File: config.mk
export PLATFORM = ihp-sg13g2
export DESIGN_NAME = lut_config_loader_flat
export DESIGN_NICKNAME = d
export VERILOG_FILES = /design/src/rtl/lut_config_loader_if.sv /design/src/rtl/lut_config_loader.sv /design/src/flat_wrapper.sv
export SDC_FILE = /design/constraint.sdc
export NUM_CORES = 1
export LEC_CHECK = 0
export BUFFER_PORTS_ARGS = -buffer_cell sg13g2_buf_2
export CORE_MARGIN = 22
export CORE_UTILIZATION = 60
export CTS_BUF_LIST = sg13g2_buf_8
export DETAILED_ROUTE_END_ITERATION = 16
export GPL_TIMING_DRIVEN = 0
export PLACE_DENSITY = 0.83
export SYNTH_ARGS = -nofsm -noshare
export SYNTH_HDL_FRONTEND = slang
export SYNTH_SLANG_ARGS = --single-unit
File: constraint.sdc
create_clock -name clk -period 3.15 [get_ports clk]
set_clock_uncertainty 0.15 [all_clocks]
set_input_delay 0 -clock clk [delete_from_list [all_inputs] [get_ports clk]]
set_output_delay 0 -clock clk [all_outputs]
set_load 0.005 [all_outputs]
File: src/rtl/lut_config_loader_if.sv
// Handshake/bus bundle between the top-level controller and lut_config_loader.
// o_parity_err exists only when LUT_CFG_PARITY_EN is defined.
interface lut_config_loader_if #(
  parameter int AW = 4
);
  logic          i_start;
  logic          i_bit;
  logic          i_bit_valid;
  logic          i_abort;
  logic [AW-1:0] o_addr;
  logic          o_data;
  logic          o_cfg_en;
  logic          o_busy;
  logic          o_done;
`ifdef LUT_CFG_PARITY_EN
  logic          o_parity_err;
`endif

  modport master (
    output i_start, i_bit, i_bit_valid, i_abort,
`ifdef LUT_CFG_PARITY_EN
    input  o_parity_err,
`endif
    input  o_addr, o_data, o_cfg_en, o_busy, o_done
  );

  modport slave (
    input  i_start, i_bit, i_bit_valid, i_abort,
`ifdef LUT_CFG_PARITY_EN
    output o_parity_err,
`endif
    output o_addr, o_data, o_cfg_en, o_busy, o_done
  );
endinterface

File: src/rtl/lut_config_loader.sv
// Serial truth-table loader for a LUT cell: shift in LUT_BITS bits, then write them out.
// Optional trailing even-parity bit when LUT_CFG_PARITY_EN is defined.
module lut_config_loader #(
  parameter int LUT_BITS    = 16,
  parameter int HOLD_CYCLES = 1
) (
  input logic               clk,
  input logic               rst,
  lut_config_loader_if.slave bus
);
  localparam int AW = $clog2(LUT_BITS);
  localparam int CW = $clog2(LUT_BITS + 2);
  localparam int HW = 4;

  typedef enum logic [2:0] {S_IDLE, S_SHIFT, S_SETUP, S_STROBE, S_DONE} state_e;

  state_e                state_q, state_d;
  logic [LUT_BITS-1:0]   shift_q, shift_d;
  logic [CW-1:0]         cnt_q, cnt_d;
  logic [AW-1:0]         idx_q, idx_d;
  logic [HW-1:0]         hold_q, hold_d;
  logic [AW-1:0]         addr_q, addr_d;
  logic                  data_q, data_d;
  logic                  cfg_en_q, cfg_en_d;
  logic                  busy_q, busy_d;
  logic                  done_q, done_d;
`ifdef LUT_CFG_PARITY_EN
  logic                  parity_err_q, parity_err_d;
`endif

  // NOTE: every flop, including the shift register, is cleared by the async reset and
  // updated with non-blocking assignments only.
  always_ff @(posedge clk or posedge rst) begin
    if (rst) begin
      state_q  <= S_IDLE;
      shift_q  <= '0;
      cnt_q    <= '0;
      idx_q    <= '0;
      hold_q   <= '0;
      addr_q   <= '0;
      data_q   <= 1'b0;
      cfg_en_q <= 1'b0;
      busy_q   <= 1'b0;
      done_q   <= 1'b0;
`ifdef LUT_CFG_PARITY_EN
      parity_err_q <= 1'b0;
`endif
    end else begin
      state_q  <= state_d;
      shift_q  <= shift_d;
      cnt_q    <= cnt_d;
      idx_q    <= idx_d;
      hold_q   <= hold_d;
      addr_q   <= addr_d;
      data_q   <= data_d;
      cfg_en_q <= cfg_en_d;
      busy_q   <= busy_d;
      done_q   <= done_d;
`ifdef LUT_CFG_PARITY_EN
      parity_err_q <= parity_err_d;
`endif
    end
  end

  // NOTE: each combinational output gets a default before the case, so no latch is inferred.
  always_comb begin
    state_d = state_q;
    shift_d = shift_q;
    cnt_d   = cnt_q;
    idx_d   = idx_q;
    hold_d  = hold_q;
`ifdef LUT_CFG_PARITY_EN
    parity_err_d = parity_err_q;
`endif
    unique case (state_q)
      S_IDLE: begin
        if (bus.i_start && !bus.i_abort) begin
          state_d = S_SHIFT;
          shift_d = '0;
          cnt_d   = '0;
`ifdef LUT_CFG_PARITY_EN
          parity_err_d = 1'b0;
`endif
        end
      end
      S_SHIFT: begin
        if (bus.i_bit_valid) begin
`ifdef LUT_CFG_PARITY_EN
          // The extra bit after the table is parity and never enters the shift register.
          if (cnt_q == CW'(LUT_BITS)) begin
            if (bus.i_bit != ^shift_q) begin
              state_d      = S_IDLE;
              parity_err_d = 1'b1;
            end else begin
              state_d = S_SETUP;
              idx_d   = '0;
            end
          end else begin
            shift_d = {shift_q[LUT_BITS-2:0], bus.i_bit};
            cnt_d   = cnt_q + 1'b1;
          end
`else
          shift_d = {shift_q[LUT_BITS-2:0], bus.i_bit};
          cnt_d   = cnt_q + 1'b1;
          if (cnt_q == CW'(LUT_BITS - 1)) begin
            state_d = S_SETUP;
            idx_d   = '0;
          end
`endif
        end
      end
      S_SETUP: begin
        state_d = S_STROBE;
        hold_d  = '0;
      end
      S_STROBE: begin
        if (hold_q == HW'(HOLD_CYCLES - 1)) begin
          if (idx_q == AW'(LUT_BITS - 1)) begin
            state_d = S_DONE;
          end else begin
            idx_d   = idx_q + 1'b1;
            state_d = S_SETUP;
          end
        end else begin
          hold_d = hold_q + 1'b1;
        end
      end
      S_DONE:  state_d = S_IDLE;
      default: state_d = S_IDLE;
    endcase
    if (bus.i_abort && state_q != S_IDLE) state_d = S_IDLE;
  end

  // Outputs are registered, so they are decoded from the state being entered.
  always_comb begin
    addr_d   = addr_q;
    data_d   = data_q;
    cfg_en_d = (state_d == S_STROBE);
    busy_d   = (state_d != S_IDLE);
    done_d   = (state_d == S_DONE);
    if (state_d == S_SETUP) begin
      addr_d = idx_d;
      data_d = shift_d[idx_d];
    end
  end

  assign bus.o_addr   = addr_q;
  assign bus.o_data   = data_q;
  assign bus.o_cfg_en = cfg_en_q;
  assign bus.o_busy   = busy_q;
  assign bus.o_done   = done_q;
`ifdef LUT_CFG_PARITY_EN
  assign bus.o_parity_err = parity_err_q;
`endif
endmodule

File: src/flat_wrapper.sv
// flat-port wrapper written by rule: the top's interface ports become plain ports
module lut_config_loader_flat 
#(
  parameter int LUT_BITS    = 16,
  parameter int HOLD_CYCLES = 1
)
  (clk, rst, bus_i_start, bus_i_bit, bus_i_bit_valid, bus_i_abort, bus_o_addr, bus_o_data, bus_o_cfg_en, bus_o_busy, bus_o_done);
  lut_config_loader_if #(.AW(4)) bus_i ();
  input logic clk;
  input logic rst;
  input wire logic [$bits(bus_i.i_start)-1:0] bus_i_start;
  input wire logic [$bits(bus_i.i_bit)-1:0] bus_i_bit;
  input wire logic [$bits(bus_i.i_bit_valid)-1:0] bus_i_bit_valid;
  input wire logic [$bits(bus_i.i_abort)-1:0] bus_i_abort;
  output wire logic [$bits(bus_i.o_addr)-1:0] bus_o_addr;
  output wire logic [$bits(bus_i.o_data)-1:0] bus_o_data;
  output wire logic [$bits(bus_i.o_cfg_en)-1:0] bus_o_cfg_en;
  output wire logic [$bits(bus_i.o_busy)-1:0] bus_o_busy;
  output wire logic [$bits(bus_i.o_done)-1:0] bus_o_done;
  assign bus_i.i_start = bus_i_start;
  assign bus_i.i_bit = bus_i_bit;
  assign bus_i.i_bit_valid = bus_i_bit_valid;
  assign bus_i.i_abort = bus_i_abort;
  assign bus_o_addr = bus_i.o_addr;
  assign bus_o_data = bus_i.o_data;
  assign bus_o_cfg_en = bus_i.o_cfg_en;
  assign bus_o_busy = bus_i.o_busy;
  assign bus_o_done = bus_i.o_done;
  lut_config_loader #(.LUT_BITS(LUT_BITS), .HOLD_CYCLES(HOLD_CYCLES)) u_core (.clk(clk), .rst(rst), .bus(bus_i));
endmodule
==> flow_summary.ini <==
[flow_run]
drv_cap = 0

[cts]
clockRootBuffer = buf_8
cts_buffer_depth = 2
cts_buffers = 9
cts-htree-levels = 3
cts_setup_buffers = 0
cts_sinks = 39
cts_tree = built
clk_latency_ns = 0.17
clkTransAtPathRegs_ns = 0.03
cts_resized = 0

[power]
combPwrFrac = 0.097
swShare = 0.171
power.leakage_uw = 0.121
powerDensity_nw_per_um2 = 312
power.switching_uw = 205
seq_power_share = 0.625
peakVddDrop_mv = 7.03
clkPwrFrac = 0.278
p_int_uw = 993

[die]
start_util = 0.630
die_h_microns = 119
nWellTaps = 0
rows = 19
die_x_microns = 119
io_pins = 14
core_sq_um = 5380
die-area_sq_um = 14200

[route]
drc = 0
vias = 1439
route.metal4.wl_microns = 314
wl_microns = 5360
first_pass_iters = 4
wl_metal3_microns = 2150
ant_nets = 0
drtIter0Drc = 99
wl_metal2_microns = 2900
vias_per_cell = 6.60
post_drt_wl_per_cell_microns = 24.6

[critical_path]
critPathMaxFanout = 8
r2r-start = u_core.state_q[0]
rrSetupSlack_ns = 1.08
cp.depth = 11
cp-startpoint = u_core.state_q[0]
worstReg2RegEnd = u_core.bus.o_data
required_ns = 3.05
cp.buffers_inverters = 3
max_stage_delay_ns = 0.28
r2r_cells = 11
endpoint = u_core.bus.o_data
cp-start-kind = flop
endpoint_kind = flop
critPathTopFamily = simple AND/OR/NAND/NOR gates
cp.arrival_ns = 1.97
crit_type = reg -> reg
crit_chain = buf_8 -> buf_1 -> nand3b_1 -> nor2b_2 -> nand4_1 -> nand3_1 -> buf_4 -> mux4_1 -> a22oi_1 -> and3_1 -> mux2_1
crit_path_top_delay_cell = nand3b_1

[final_layout]
diodes = 0
nNetsFinal = 225
final_layout_size_suffix_gt1_frac = 0.128
fillCellCount = 238
area_growth_pct = 13.4

[grt]
grt_use_total = 0.0570
grt_antenna_before_repair = 0
grt_max_degree = 9
grt-ovfl-total = 0
grt_pass1_vias = 1494
grt_pass1_wl_microns = 9050

[logic_synthesis]
yosys-top-cells-count = dfrbpq_1 (39), inv_1 (26), a22oi_1 (19)
yosys.area.top_type = dfrbpq_1
seq_area_frac_synth = 0.564
yosys-top-cells-area = dfrbpq_1 (56%), a22oi_1 (6.1%), mux4_1 (4.5%)
synth_comb_area_leader = simple AND/OR/NAND/NOR gates
yosysUniqueCellTypes = 26
syn-num-nets = 187
syn_area_sq_um = 3390
ys_seq_elements = 39
synth_compound_gate_area_share = 0.127
synth.avg_cell_area_sq_um = 18.7
synthMuxAreaShare = 0.0825
yosys_warnings = 1
synth_top_cell_area_share = 0.564
syn_inst = 181
synth_simple_gate_area_share = 0.153
ys.flop_type = dfrbpq_1
synth.most_common_cell = dfrbpq_1
synth_xor_area_frac = 0

[hold_path]
min_path_type = in -> reg

[timing]
setup_tns_ns = 0
hold_viol_final = 0
fin_crit_sh = 0.658
worst_slew_pin_slew_ns = 0.265
clock.fmax_ghz = 0.483
fanout_violations = 0
relSlewSlack = 0.894
setup_ws_ns = 1.08
grt_setup_unrepaired = false
slew_viol_final = 0
period_minus_slack_ns = 2.07
report.final.setup_viol = 0

[place]
gp_congestion = 0.476
dp_slack_ns = 1.15
io_buffers = 13
dp_hpwl_microns = 4050

[status]
status = finished, final reports clean
## layout make-up
cell class,instances,area [sq um],share of cell area
Timing Repair Buffer,27,238,0.0619
Clock inverter,1,5.44,0.00142
Clock buffer,9,212,0.0552
Buffer,9,107,0.0279
Sequential cell,39,1910,0.497
Multi-Input combinational cell,107,1230,0.320
Inverter,26,142,0.0368
## logic make-up after synthesis
group,count (synthesis)
buffers and inverters,35
muxes,11
DFF,39
AOI/OAI and AO/OA,40
and+or+nand+nor,56
## power groups by stage
stage	clock network [uW]	registers, uW	logic [uW]
6_report	333	748	117
5_1_grt	358	751	127
4_1_cts	339	748	115
3_5_place_dp	0	754	112
3_3_place_gp	0	752	102
2_1_floorplan	0	748	82.9
## through the flow
| stage | power, uW | instance area, sq um | utilization | cells | hold slack, ns |
|---|---|---|---|---|---|
| after floorplan | 831 | 3390 | - | 181 | -0.0838 |
| after global placement | 854 | 3510 | 0.652 | 194 | 0.0254 |
| after detailed placement | 866 | 3590 | 0.668 | 206 | 0.0303 |
| after CTS | 1200 | 3840 | 0.715 | 218 | 0.0177 |
| after global routing | 1240 | 3840 | 0.715 | 218 | 0.0533 |
| final | 1200 | 3840 | 0.715 | 218 | 0.0297 |
## flip-flops by register name, summed over array words and instances, names as in the netlist, 2 cells and up
register,cells
u_core.hold_q,4
u_core.cnt_q,5
u_core.idx_q,4
u_core.shift_q,16
u_core.bus.o_addr,4
u_core.state_q,2
## how the worst min path moves through the flow
stage	from	end	slack (ns)	depth (start not counted)
3_5_place_dp	bus_i_abort	u_core.bus.o_done	0.03	2
4_1_cts	bus_i_bit_valid	u_core.cnt_q[4]	0.02	5
2_1_floorplan	bus_i_abort	u_core.bus.o_done	-0.08	1
6_report	bus_i_bit_valid	u_core.cnt_q[4]	0.03	5
5_1_grt	bus_i_bit_valid	u_core.cnt_q[4]	0.05	5
3_3_place_gp	bus_i_abort	u_core.bus.o_done	0.03	2
## cell usage in the layout (no fill, tap or decap)
| cell | netlist | layout |
|---|---|---|
| nand4_1 | 2 | 2 |
| buf_1 | 5 | 17 |
| mux4_1 | 4 | 4 |
| nand3b_1 | 1 | 1 |
| and3_1 | 3 | 3 |
| nor2b_1 | 3 | 3 |
| dlygate4sd3_1 | 0 | 2 |
| nor4_1 | 1 | 1 |
| dfrbpq_1 | 39 | 39 |
| nor3_1 | 6 | 6 |
| mux2_1 | 7 | 7 |
| nand3_1 | 10 | 10 |
| nand2b_1 | 8 | 8 |
| a21o_1 | 9 | 9 |
| buf_4 | 1 | 1 |
| nor2b_2 | 1 | 1 |
| inv_1 | 26 | 27 |
| buf_2 | 1 | 14 |
| nand2_1 | 7 | 7 |
| buf_8 | 2 | 11 |
| nor2_1 | 9 | 9 |
| a21oi_1 | 5 | 5 |
| o21ai_1 | 7 | 7 |
| nor4_2 | 1 | 1 |
| a22oi_1 | 19 | 19 |
| and2_1 | 3 | 3 |
| or3_1 | 1 | 1 |
## per-layer routing
layer	vias up	global-route usage	share of wire
Metal1	738	-	-
Metal2	646	0.153	0.54
Metal3	55	0.0807	0.40
Metal4	0	0.00371	0.059
Metal5	-	0	0
## worst register-to-register path: stages, from the launching register on
cell and delay [ns]:
dfrbpq_1 0.19, buf_8 0.08, buf_1 0.15, nand3b_1 0.28, nor2b_2 0.17, nand4_1 0.16, nand3_1 0.09, buf_4 0.14
mux4_1 0.23, a22oi_1 0.09, and3_1 0.13, mux2_1 0.09
## repair_timing
action / in CTS / in global routing
hold endpoints to repair: 6 / 0
endpoints found under the setup margin: 0 / 0
hold buffers: 2 / 0
No activity file was read; power rests on OpenSTA's default activity.
